## config.mk

```make
export PLATFORM = ihp-sg13g2
export DESIGN_NAME = multicycle_maindec
export DESIGN_NICKNAME = d
export VERILOG_FILES = /design/src/rtl/multicycle_maindec.sv
export SDC_FILE = /design/constraint.sdc
export NUM_CORES = 1
export LEC_CHECK = 0
export BUFFER_PORTS_ARGS = -buffer_cell sg13g2_buf_2
export CAP_MARGIN = 0
export CORE_UTILIZATION = 45
export CTS_CLUSTER_DIAMETER = 200
export DETAILED_ROUTE_END_ITERATION = 8
export PLACE_DENSITY_LB_ADDON = 0.1
export SETUP_SLACK_MARGIN = 0.2
export SYNTH_ARGS = -nofsm -noshare
export SYNTH_HDL_FRONTEND = slang
export SYNTH_SLANG_ARGS = --single-unit
```

## constraint.sdc

```tcl
create_clock -name clk -period 2.3 [get_ports clk]
set_clock_uncertainty 0.2 [all_clocks]
set_input_delay 0.115 -clock clk [delete_from_list [all_inputs] [get_ports clk]]
set_output_delay 0.115 -clock clk [all_outputs]
set_load 0.05 [all_outputs]
```

## src/rtl/multicycle_maindec.sv

```systemverilog
// Multicycle MIPS main decoder: Moore control FSM with a memory-ready
// handshake, illegal-opcode flag and a retired-instruction counter.
//
// state   | meaning
// --------+---------------------------------------------------------
// FETCH   | read instruction, PC+4; advance when memory is ready
// DECODE  | latch opcode, precompute branch target, dispatch
// MEMADR  | compute load/store address
// MEMRD   | load data read, wait for memory
// MEMWB   | write loaded data to register file
// MEMWR   | store data write, wait for memory
// RTYPEEX | R-type ALU operation
// RTYPEWB | R-type result writeback to rd
// BEQEX   | compare and conditionally branch
// IMMEX   | immediate ALU operation
// IMMWB   | immediate result writeback to rt
// JEX     | jump
module multicycle_maindec #(
  parameter int OP_W    = 6,
  parameter int ALUOP_W = 4,
  parameter int CNT_W   = 16
) (
  input  logic               clk,
  input  logic               reset,
  input  logic [OP_W-1:0]    op,
  input  logic               mem_ready,
  output logic               iord,
  output logic               memwrite,
  output logic               irwrite,
  output logic               pcwrite,
  output logic               branch,
  output logic [1:0]         pcsrc,
  output logic               alusrca,
  output logic [1:0]         alusrcb,
  output logic               regdst,
  output logic               regwrite,
  output logic               memtoreg,
  output logic               zeroextend,
  output logic [ALUOP_W-1:0] aluop,
  output logic               illegal_op,
  output logic [CNT_W-1:0]   instr_count,
  output logic [3:0]         state_o
);

  typedef enum logic [3:0] {
    S_FETCH   = 4'd0,
    S_DECODE  = 4'd1,
    S_MEMADR  = 4'd2,
    S_MEMRD   = 4'd3,
    S_MEMWB   = 4'd4,
    S_MEMWR   = 4'd5,
    S_RTYPEEX = 4'd6,
    S_RTYPEWB = 4'd7,
    S_BEQEX   = 4'd8,
    S_IMMEX   = 4'd9,
    S_IMMWB   = 4'd10,
    S_JEX     = 4'd11
  } state_t;

  localparam logic [OP_W-1:0] OP_RTYPE = OP_W'(0);
  localparam logic [OP_W-1:0] OP_J     = OP_W'(2);
  localparam logic [OP_W-1:0] OP_BEQ   = OP_W'(4);
  localparam logic [OP_W-1:0] OP_ADDI  = OP_W'(8);
  localparam logic [OP_W-1:0] OP_ADDIU = OP_W'(9);
  localparam logic [OP_W-1:0] OP_SLTI  = OP_W'(10);
  localparam logic [OP_W-1:0] OP_ANDI  = OP_W'(12);
  localparam logic [OP_W-1:0] OP_ORI   = OP_W'(13);
  localparam logic [OP_W-1:0] OP_XORI  = OP_W'(14);
  localparam logic [OP_W-1:0] OP_LUI   = OP_W'(15);
  localparam logic [OP_W-1:0] OP_LW    = OP_W'(35);
  localparam logic [OP_W-1:0] OP_SW    = OP_W'(43);

  state_t            state_q;
  logic [OP_W-1:0]   op_q;
  logic [CNT_W-1:0]  cnt_q;
  state_t            dispatch_d;
  logic              op_bad;
  logic              retire;
  logic              imm_zext;
  logic [3:0]        aluop4;

  // Opcode dispatch out of DECODE, looked up on the live opcode.
  always_comb begin
    dispatch_d = S_FETCH;
    op_bad     = 1'b0;
    case (op)
      OP_RTYPE:                        dispatch_d = S_RTYPEEX;
      OP_J:                            dispatch_d = S_JEX;
      OP_BEQ:                          dispatch_d = S_BEQEX;
      OP_ADDI, OP_ADDIU, OP_SLTI,
      OP_ANDI, OP_ORI, OP_XORI, OP_LUI: dispatch_d = S_IMMEX;
      OP_LW, OP_SW:                    dispatch_d = S_MEMADR;
      default:                         op_bad     = 1'b1;
    endcase
  end

  // An instruction retires on the last cycle before returning to FETCH.
  always_comb begin
    case (state_q)
      S_MEMWB, S_RTYPEWB, S_BEQEX, S_IMMWB, S_JEX: retire = 1'b1;
      S_MEMWR:                                      retire = mem_ready;
      default:                                      retire = 1'b0;
    endcase
  end

  // State register, latched opcode and retired-instruction counter.
  always_ff @(posedge clk) begin
    if (reset) begin
      state_q <= S_FETCH;
      op_q    <= '0;
      cnt_q   <= '0;
    end else begin
      case (state_q)
        S_FETCH:   if (mem_ready) state_q <= S_DECODE;
        S_DECODE: begin
          op_q    <= op;
          state_q <= dispatch_d;
        end
        S_MEMADR: begin
          if (op_q == OP_LW)      state_q <= S_MEMRD;
          else if (op_q == OP_SW) state_q <= S_MEMWR;
          else                    state_q <= S_FETCH;
        end
        S_MEMRD:   if (mem_ready) state_q <= S_MEMWB;
        S_MEMWR:   if (mem_ready) state_q <= S_FETCH;
        S_RTYPEEX: state_q <= S_RTYPEWB;
        S_IMMEX:   state_q <= S_IMMWB;
        default:   state_q <= S_FETCH;
      endcase
      if (retire) cnt_q <= cnt_q + CNT_W'(1);
    end
  end

  assign imm_zext = (op_q == OP_ANDI) || (op_q == OP_ORI) ||
                    (op_q == OP_XORI) || (op_q == OP_LUI);

  // Moore output decode; only FETCH looks at mem_ready.
  always_comb begin
    iord       = 1'b0;
    memwrite   = 1'b0;
    irwrite    = 1'b0;
    pcwrite    = 1'b0;
    branch     = 1'b0;
    pcsrc      = 2'b00;
    alusrca    = 1'b0;
    alusrcb    = 2'b00;
    regdst     = 1'b0;
    regwrite   = 1'b0;
    memtoreg   = 1'b0;
    zeroextend = 1'b0;
    aluop4     = 4'b0000;
    case (state_q)
      S_FETCH: begin
        alusrcb = 2'b01;
        irwrite = mem_ready;
        pcwrite = mem_ready;
      end
      S_DECODE:  alusrcb = 2'b11;
      S_MEMADR: begin
        alusrca = 1'b1;
        alusrcb = 2'b10;
      end
      S_MEMRD:   iord = 1'b1;
      S_MEMWB: begin
        memtoreg = 1'b1;
        regwrite = 1'b1;
      end
      S_MEMWR: begin
        iord     = 1'b1;
        memwrite = 1'b1;
      end
      S_RTYPEEX: begin
        alusrca = 1'b1;
        aluop4  = 4'b1111;
      end
      S_RTYPEWB: begin
        regdst   = 1'b1;
        regwrite = 1'b1;
      end
      S_BEQEX: begin
        alusrca = 1'b1;
        aluop4  = 4'b0001;
        branch  = 1'b1;
        pcsrc   = 2'b01;
      end
      S_IMMEX: begin
        alusrca    = 1'b1;
        alusrcb    = 2'b10;
        zeroextend = imm_zext;
        case (op_q)
          OP_SLTI: aluop4 = 4'b0010;
          OP_ANDI: aluop4 = 4'b0100;
          OP_ORI:  aluop4 = 4'b0101;
          OP_XORI: aluop4 = 4'b0110;
          OP_LUI:  aluop4 = 4'b0111;
          default: aluop4 = 4'b0000;
        endcase
      end
      S_IMMWB: begin
        regwrite   = 1'b1;
        zeroextend = imm_zext;
      end
      S_JEX: begin
        pcsrc   = 2'b10;
        pcwrite = 1'b1;
      end
      default: ;
    endcase
  end

  assign aluop       = ALUOP_W'(aluop4);
  assign illegal_op  = (state_q == S_DECODE) && op_bad && !reset;
  assign instr_count = cnt_q;
  assign state_o     = state_q;

endmodule

```

==> flow_summary.toml, run 1 <==
[outcome]
outcome = "complete, no violations"

[grt]
antenna_found_initial = 0
grt_max_degree = 9
grt_pass1_wl_mm = 10.23
grt_usage = 0.06285
gr-total-overflow = 0
grt_pass1_vias = 1744

[cts]
numCtsBuffers = 5
cts-resized-gates = 0
cts_tree = "built"
clkSlewWorstSetupHoldPaths_ns = 0.05
clk_latency_ns = 0.20
cts_setup_buffers = 0
hold_buffers = 8
h-tree-depth = 2
clockBufferDepth = 2
cts_root_buffer = "buf_4"
cts_sinks = 26

[synthesis]
avgSynthCellArea_um2 = 14.76
synth_cells = 219
yosys_warnings = 1
ys_ff_latch = 26
yosys-top-cells-area = "dfrbpq_1, nand2_1, nor4_2"
synth_top_area_share = 0.3942
mappedNetlistArea_um2 = 3231
synth.distinct_cells = 32
yosysSeqAreaShare = 0.3942
yosys.area.top_type = "dfrbpq_1"

[final_layout]
seq_area_um2 = 1274
fillers = 424
drive_gt1_frac = 0.2197
utilization = 0.5702
fin_nets = 314
diodes = 0
syn_to_final_growth_pct = 23.98
multi_input_area_um2 = 1742

[worst_setup_path]
cp.required_ns = 1.99
endpoint_kind = "output pin"
critPathKind = "register to output pin"
cp_max_fo = 7
crit_arrival_ns = 1.39
worst_setup_path_start_kind = "register"

[pwr]
ir_drop_mv = 1.797
total_power_uw = 1483
power.leakage_uw = 0.1994
power_density_nw_per_um2 = 370.2

[timing]
worst_pin_slew_ns = 0.3067
drv_slew = 0
period_share = 0.7395
relSlewSlack = 0.8777
hold_viol_final = 0
drv_fanout = 0
tns_ns = 0
fmax_ghz = 0.5879
rsz0062_at_grt = "no"
fin_crit_ns = 1.701
setup_viol = 0
setup_ws_ns = 0.5991

[floorplanning]
io_pins = 48
core_region_area_um2 = 7025
dieArea_um2 = 14340
tap_cells = 0
rows = 22
die_x_um = 119.7
die_h_um = 119.7
start_util = 0.4600

[place]
place_hpwl_mm = 5.152
detailedPlace.worstSlack_ns = 0.6251
gp_congestion = 0.4481
port_buffers = 47

[drt]
drt-total-wl_mm = 6.498
drt-vias-per-instance = 5.348
wl_metal2_mm = 3.520
drtAntennaViolNets = 0
via_count = 1631
drc = 0
first_iter_violations = 76
wl_per_cell_um = 21.30
metal3_length_mm = 2.880
drt-pass1-iter-count = 4
dr_wl_metal4_um = 98

[run]
drv_cap = 0

[min_path]
hold_class = "register to register"
## cells in the mapped netlist, drive strengths merged
library cell	count
a22oi	4
a21o	3
nand2b	5
nand2	28
inv	15
or2	4
nor2	26
a21oi	10
nand4	4
o21ai	9
and3	2
buf	12
a221oi	3
nand3	8
dfrbpq	26
and4	3
nor3	11
mux2	3
tiehi	1
xor2	2
xnor2	13
nor4	12
nand3b	3
nor2b	6
and2	6
## registers in the layout, indices dropped and copies added, names as in the netlist
signal and count:
state_o 4, op_q 6, instr_count 16
## final timing paths
path | slack, ns | startpoint | to | cells past startpoint
setup / recovery | 0.60 | state_o[2]$_SDFFE_PP0P_ | illegal_op | 6
hold / removal | 0.11 | op_q[1]$_SDFFE_PP0P_ | op_q[1]$_SDFFE_PP0P_ | 2
setup reg to reg | 0.61 | state_o[3]$_SDFFE_PP0P_ | instr_count[8]$_SDFFE_PP0P_ | 7
hold reg to reg | 0.11 | op_q[1]$_SDFFE_PP0P_ | op_q[1]$_SDFFE_PP0P_ | 2
## power breakdown
group | internal [µW] | total [µW] | switching (µW)
clock network | 83.1 | 182 | 98.9
registers | 680 | 717 | 37.5
logic | 179 | 584 | 404
total | 942 | 1480 | 541
## final cells by class
cell class	count	share of cell area
multi-input combinational	165	0.4348
tie	26	0.04710
clock inverter	2	0.002717
sequential	26	0.3179
clock buffer	5	0.01812
inverter	15	0.02038
timing repair buffer	66	0.1590
## critical path, stage by stage (launching register included)
cell and delay, ns:
dfrbpq_1 0.24, buf_1 0.17, nor3_2 0.18, and2_1 0.20
nand2_1 0.10, nor4_2 0.14, buf_2 0.17
## layout by cell type (no fill, tap or decap), drive strengths merged
cell type and count:
or2 4, nand3 8, nor4 12, mux2 3
nor2b 6, inv 17, a22oi 4, and2 6
and3 2, xnor2 13, a21oi 10, a21o 3
tiehi 26, nand2b 5, xor2 2, o21ai 9
dlygate4sd3 8, and4 3, dfrbpq 26, a221oi 3
nor3 11, nand4 4, nand2 28, nor2 26
buf 63, nand3b 3
## metrics by stage
| step | std cells | hold WS [ns] | area [µm²] |
|---|---|---|---|
| after floorplan | 244 | 0.02076 | 3424 |
| after CTS | 305 | 0.1095 | 4006 |
| after global placement | 290 | 0.08825 | 3792 |
| after detailed placement | 290 | 0.09574 | 3792 |
| final | 305 | 0.1087 | 4006 |
| after global routing | 305 | 0.1233 | 4006 |
## logic make-up (layout without fill, tap and decap cells)
logic type / Yosys count / in the layout / share of synthesized area
and+or+nand+nor: 118 / 118 / 0.3594
AOI/OAI and AO/OA: 29 / 29 / 0.09204
buffers and inverters: 27 / 88 / 0.06794
DFF: 26 / 26 / 0.3942
xor gates and xnor gates: 15 / 15 / 0.06738
muxes: 3 / 3 / 0.01685
other: 1 / 26 / 0.002246
## per-layer routing
metal   GRT usage  vias up  share of wire
Metal5          0        -              0
Metal4   0.002329        0          0.015
Metal3     0.1024       12           0.44
Metal2     0.1527      708           0.54
Metal1          -      911              -
(Power assumes the default switching activity.)
==> inputs of run 2 (changes only) <==
clock period = 1.7 ns   (was 2.3 ns; I/O delays follow)
==> flow_summary.toml, run 2 (same netlist as run 1, synthesis figures left out) <==
[drt]
dr_wl_metal4_um = 101
wl_per_cell_um = 21.20
metal3_length_mm = 2.971
first_iter_violations = 88
drt-vias-per-instance = 5.415
drt-pass1-iter-count = 4
drtAntennaViolNets = 0
drt-total-wl_mm = 6.847
top_layer = "Metal4"
via_count = 1749
drc = 0
wl_metal2_mm = 3.774

[min_path]
hold_class = "input port to register"
worstHoldStart = "op[0]"
hold_end = "state_o[3]$_SDFFE_PP0P_"
whs_path_depth = 6

[floorplanning]
dieArea_um2 = 14340
io_pins = 48
core_region_area_um2 = 7025
die_h_um = 119.7
die_x_um = 119.7
tap_cells = 0
rows = 22
start_util = 0.4600

[cts]
h-tree-depth = 2
clkSlewWorstSetupHoldPaths_ns = 0.05
cts_root_buffer = "buf_4"
cts_tree = "built"
cts_sinks = 26
clk_latency_ns = 0.19
numCtsBuffers = 5
clockBufferDepth = 2

[pwr]
power_switching_uw = 774.7
intPower_uw = 1362
pwr-share-seq = 0.457
power_density_nw_per_um2 = 506.7
power.leakage_uw = 0.1901
ir_drop_mv = 3.618
clock_power_share = 0.118
combinationalPowerShare = 0.424
sw_frac_of_total = 0.3626

[worst_setup_path]
path_buf_inv = 2
worstReg2RegStart = "state_o[1]$_SDFFE_PP0P_"
r2r_slack_ns = 0.28
path_cells = "inv_1, nor2_1, nand3b_1, o21ai_1, a21o_1, buf_2"
crit_slowest_cell = "dfrbpq_1"
crit_family = "compound AO/OA/AOI/OAI gates"
cp_max_fo = 3
r2r_end = "instr_count[4]$_SDFFE_PP0P_"
cp.required_ns = 1.41
cp_slowest_stage_delay_ns = 0.20
reg2reg_depth = 8
endpoint_kind = "output pin"
crit_arrival_ns = 1.14
worst_setup_path_start_kind = "register"
critPathKind = "register to output pin"

[timing]
relSlewSlack = 0.8968
rsz0062_at_grt = "no"
drv_fanout = 0
tns_ns = 0
fin_crit_ns = 1.430
setup_ws_ns = 0.2700
drv_slew = 0
worst_pin_slew_ns = 0.2588
setup_viol = 0
fmax_ghz = 0.6993
period_share = 0.8412
hold_viol_final = 0

[grt]
grt_usage = 0.06509
antenna_found_initial = 0
gr-total-overflow = 0
grt_pass1_vias = 1781
grt_pass1_wl_mm = 10.68
grt_max_degree = 9

[final_layout]
layout_common_cells = "buf_2, nand2_1, tiehi"
fillers = 412
final_common_cell = "buf_2"
fin_nets = 331
syn_to_final_growth_pct = 30.49
largest_reg_flops = 16
multi_input_area_um2 = 1784
seq_area_um2 = 1281
diodes = 0
utilization = 0.6002
drive_gt1_frac = 0.2632

[place]
gp_congestion = 0.4486
place_hpwl_mm = 5.235
detailedPlace.worstSlack_ns = 0.1559
port_buffers = 47

[outcome]
outcome = "complete, no violations"

[run]
drv_cap = 0
run 2: cell types whose count changed in the layout (fill, tap and decap cells not counted), moves of 2 or more:
cell | previous run | this run
dfrbpq_2 | 0 | 4
nand2_1 | 28 | 26
dfrbpq_1 | 26 | 22
nand2_2 | 0 | 2
nand2b_1 | 4 | 2
buf_1 | 11 | 23
nand2b_2 | 1 | 3
buf_2 | 47 | 51
run 2: power groups by stage:
stage	logic (µW)	registers [µW]	clock network, µW
6_report	907	977	252
5_1_grt	975	984	285
4_1_cts	824	974	264
3_5_place_dp	799	987	0
3_3_place_gp	797	984	0
2_1_floorplan	578	1030	0
run 2: through the flow:
step | hold slack, ns | std cells | area, µm² | power (µW)
finish | 0.08587 | 323 | 4217 | 2137
global route | 0.1211 | 323 | 4217 | 2244
CTS | 0.07200 | 309 | 4066 | 2062
detailed placement | 0.09520 | 292 | 3828 | 1786
global placement | 0.08818 | 292 | 3828 | 1781
floorplan | -0.009243 | 244 | 3473 | 1609
run 2: routing by layer:
layer,global-route usage,vias to the layer above
Metal1,-,942
Metal3,0.1054,30
Metal4,0,0
Metal2,0.1614,777
Metal5,0,-
run 2: layout make-up:
cell class,instances,share of cell area
Clock inverter,2,0.002582
Timing Repair Buffer,83,0.1876
Sequential cell,26,0.3038
Clock buffer,6,0.01893
Inverter,15,0.01936
Tie cell,26,0.04475
Multi-Input combinational cell,165,0.4230
run 2: how the worst max path moves through the flow:
stage	from	to	cells after the start
2_1_floorplan	state_o[2]$_SDFFE_PP0P_	illegal_op	6
3_3_place_gp	state_o[1]$_SDFFE_PP0P_	instr_count[5]$_SDFFE_PP0P_	6
3_5_place_dp	state_o[1]$_SDFFE_PP0P_	instr_count[5]$_SDFFE_PP0P_	6
4_1_cts	state_o[1]$_SDFFE_PP0P_	illegal_op	6
5_1_grt	state_o[1]$_SDFFE_PP0P_	instr_count[3]$_SDFFE_PP0P_	8
6_report	op_q[3]$_SDFFE_PP0P_	aluop[0]	6
run 2: repair_timing:
action	in CTS	in global routing
hold buffers	8	0
pin swaps	2	4
resized for setup	3	10
setup buffers	1	14
setup endpoints to repair	8	24
hold endpoints to repair	9	0
run 2: worst min-delay path, delay by kind of cell:
kind / cells / cell delay, ns
AOI/OAI and AO/OA: 2 / 0.12
buffers and inverters: 2 / 0.13
and+or+nand+nor: 2 / 0.12
==> inputs of run 3 (changes only) <==
clock period = 1.26 ns   (was 1.7 ns; I/O delays follow)
==> flow_summary.toml, run 3 (same netlist as run 1, synthesis figures left out) <==
[outcome]
violations = "setup timing"
outcome = "finished with violations"

[pwr]
sw_frac_of_total = 0.3489
intPower_uw = 2301
pwr-share-seq = 0.370
ir_drop_mv = 9.669
power.leakage_uw = 0.1569
combinationalPowerShare = 0.535
clock_power_share = 0.095
total_power_uw = 3534
power_switching_uw = 1233
power_density_nw_per_um2 = 677.0

[final_layout]
diodes = 0
layout_common_cells = "buf_1, buf_2, buf_8"
fin_cells = 376
largest_reg_flops = 16
fillers = 324
drive_gt1_frac = 0.3936
syn_to_final_growth_pct = 61.54
final_common_cell = "buf_1"
fin_nets = 384

[timing]
setup_viol = 28
period_share = 1.080
drv_slew = 0
rsz0062_at_grt = "yes"
relSlewSlack = 0.9093
fin_crit_ns = 1.361
hold_viol_final = 0
fmax_ghz = 0.7346
drv_fanout = 0
worst_pin_slew_ns = 0.2275
setup_ws_ns = -0.1012

[cts]
cts_tree = "built"
clockBufferDepth = 2
cts_root_buffer = "buf_4"
clkSlewWorstSetupHoldPaths_ns = 0.05
clk_latency_ns = 0.19
numCtsBuffers = 5
h-tree-depth = 2
cts_sinks = 26

[worst_setup_path]
worst_setup_path_start_kind = "register"
reg2reg_depth = 8
cp.required_ns = 1.00
cp_slowest_stage_delay_ns = 0.21
path_buf_inv = 3
endpoint_kind = "output pin"
worstReg2RegStart = "state_o[2]$_SDFFE_PP0P_"
path_cells = "buf_1, nor2b_2, buf_2, nand3_1, o21ai_1, buf_4"
critical_path_depth = 6
crit_family = "buffers and inverters"
r2r_end = "instr_count[2]$_SDFFE_PP0P_"
critPathKind = "register to output pin"
crit_arrival_ns = 1.10
r2r_slack_ns = -0.10
crit_slowest_cell = "dfrbpq_2"
cp_max_fo = 4

[min_path]
hold_class = "input port to register"
worstHoldStart = "op[4]"
whs_path_depth = 5
hold_end = "state_o[3]$_SDFFE_PP0P_"

[drt]
wl_per_cell_um = 22.60
via_count = 2061
first_iter_violations = 98
drt-vias-per-instance = 5.481
drc = 0
drtAntennaViolNets = 0
drt-total-wl_mm = 8.497
drt-pass1-iter-count = 4

[grt]
grt_pass1_wl_mm = 12.21
grt_pass1_vias = 2047
antenna_found_initial = 0
gr-total-overflow = 0
grt_usage = 0.07441
grt_max_degree = 9

[place]
gp_congestion = 0.4605
place_hpwl_mm = 5.614
dp_cells = 328
port_buffers = 47

[run]
drv_cap = 0

[floorplanning]
tap_cells = 0
die_h_um = 119.7
die_x_um = 119.7
dieArea_um2 = 14340
core_region_area_um2 = 7025
start_util = 0.4600
io_pins = 48
rows = 22
run 3: cell count changes in the layout (fill, tap and decap cells not counted), sizes merged:
cell,previous run,this run
buf,81,134
run 3: area by class of cell:
| type | count | area [µm²] | area share |
|---|---|---|---|
| clock inverters | 2 | 10.89 | 0.002086 |
| clock buffers | 6 | 79.83 | 0.01529 |
| tie cells | 26 | 188.7 | 0.03615 |
| multi-input cells | 165 | 1918 | 0.3674 |
| inverters | 15 | 101.6 | 0.01946 |
| flip-flops and latches | 26 | 1294 | 0.2478 |
| repair buffers | 136 | 1628 | 0.3118 |
run 3: worst reg2reg max path: cells and delay by family, from the launching register on:
kind,cells,stage delay [ns]
buf+inv,3,0.35
compound gates,2,0.18
simple gates,3,0.30
flops,1,0.21
run 3: repair_timing:
action	CTS	global route
pin swaps	31	24
endpoints found under the hold margin	13	0
setup endpoints to repair	45	46
cloned	0	0
gates resized for setup	66	30
hold buffers	8	0
setup buffers	18	14
run 3: power groups by stage:
stage | Combinational (µW) | Sequential, µW | Clock (µW)
6_report | 1890 | 1310 | 337
5_1_grt | 2000 | 1310 | 375
4_1_cts | 1610 | 1300 | 346
3_3_place_gp | 1230 | 1320 | 0
3_5_place_dp | 1230 | 1320 | 0
2_1_floorplan | 848 | 1400 | 0
run 3: how the worst max path moves through the flow:
stage | from | end | slack [ns]
floorplan | state_o[2]$_SDFFE_PP0P_ | illegal_op | -0.40
global placement | state_o[2]$_SDFFE_PP0P_ | instr_count[3]$_SDFFE_PP0P_ | 0.003
detailed placement | state_o[2]$_SDFFE_PP0P_ | instr_count[12]$_SDFFE_PP0P_ | -0.05
CTS | state_o[1]$_SDFFE_PP0P_ | illegal_op | -0.07
global route | state_o[0]$_SDFFE_PP0P_ | aluop[1] | -0.16
finish | state_o[2]$_SDFFE_PP0P_ | aluop[1] | -0.10
run 3: routing by layer:
| metal | track usage | wire [µm] | part of all wire | vias to the layer above |
|---|---|---|---|---|
| Metal5 | 0 | 0 | 0 | - |
| Metal3 | 0.1120 | 3303 | 0.39 | 63 |
| Metal2 | 0.1957 | 4844 | 0.57 | 943 |
| Metal1 | - | - | - | 1055 |
| Metal4 | 0 | 349 | 0.041 | 0 |
run 3: metrics by stage:
step | hold WS [ns] | utilization | instance area [µm²] | TNS (ns) | setup WS, ns
final | 0.03302 | 0.7430 | 5220 | -1.456 | -0.1012
after detailed placement | 0.05814 | 0.5968 | 4193 | -0.2416 | -0.05161
after floorplan | -0.03124 | - | 3585 | -2.249 | -0.4008
after global routing | 0.05799 | 0.7430 | 5220 | -3.333 | -0.1565
after CTS | 0.02884 | 0.7017 | 4930 | -0.6230 | -0.07242
after global placement | 0.06056 | 0.5968 | 4193 | 0 | 0.003200
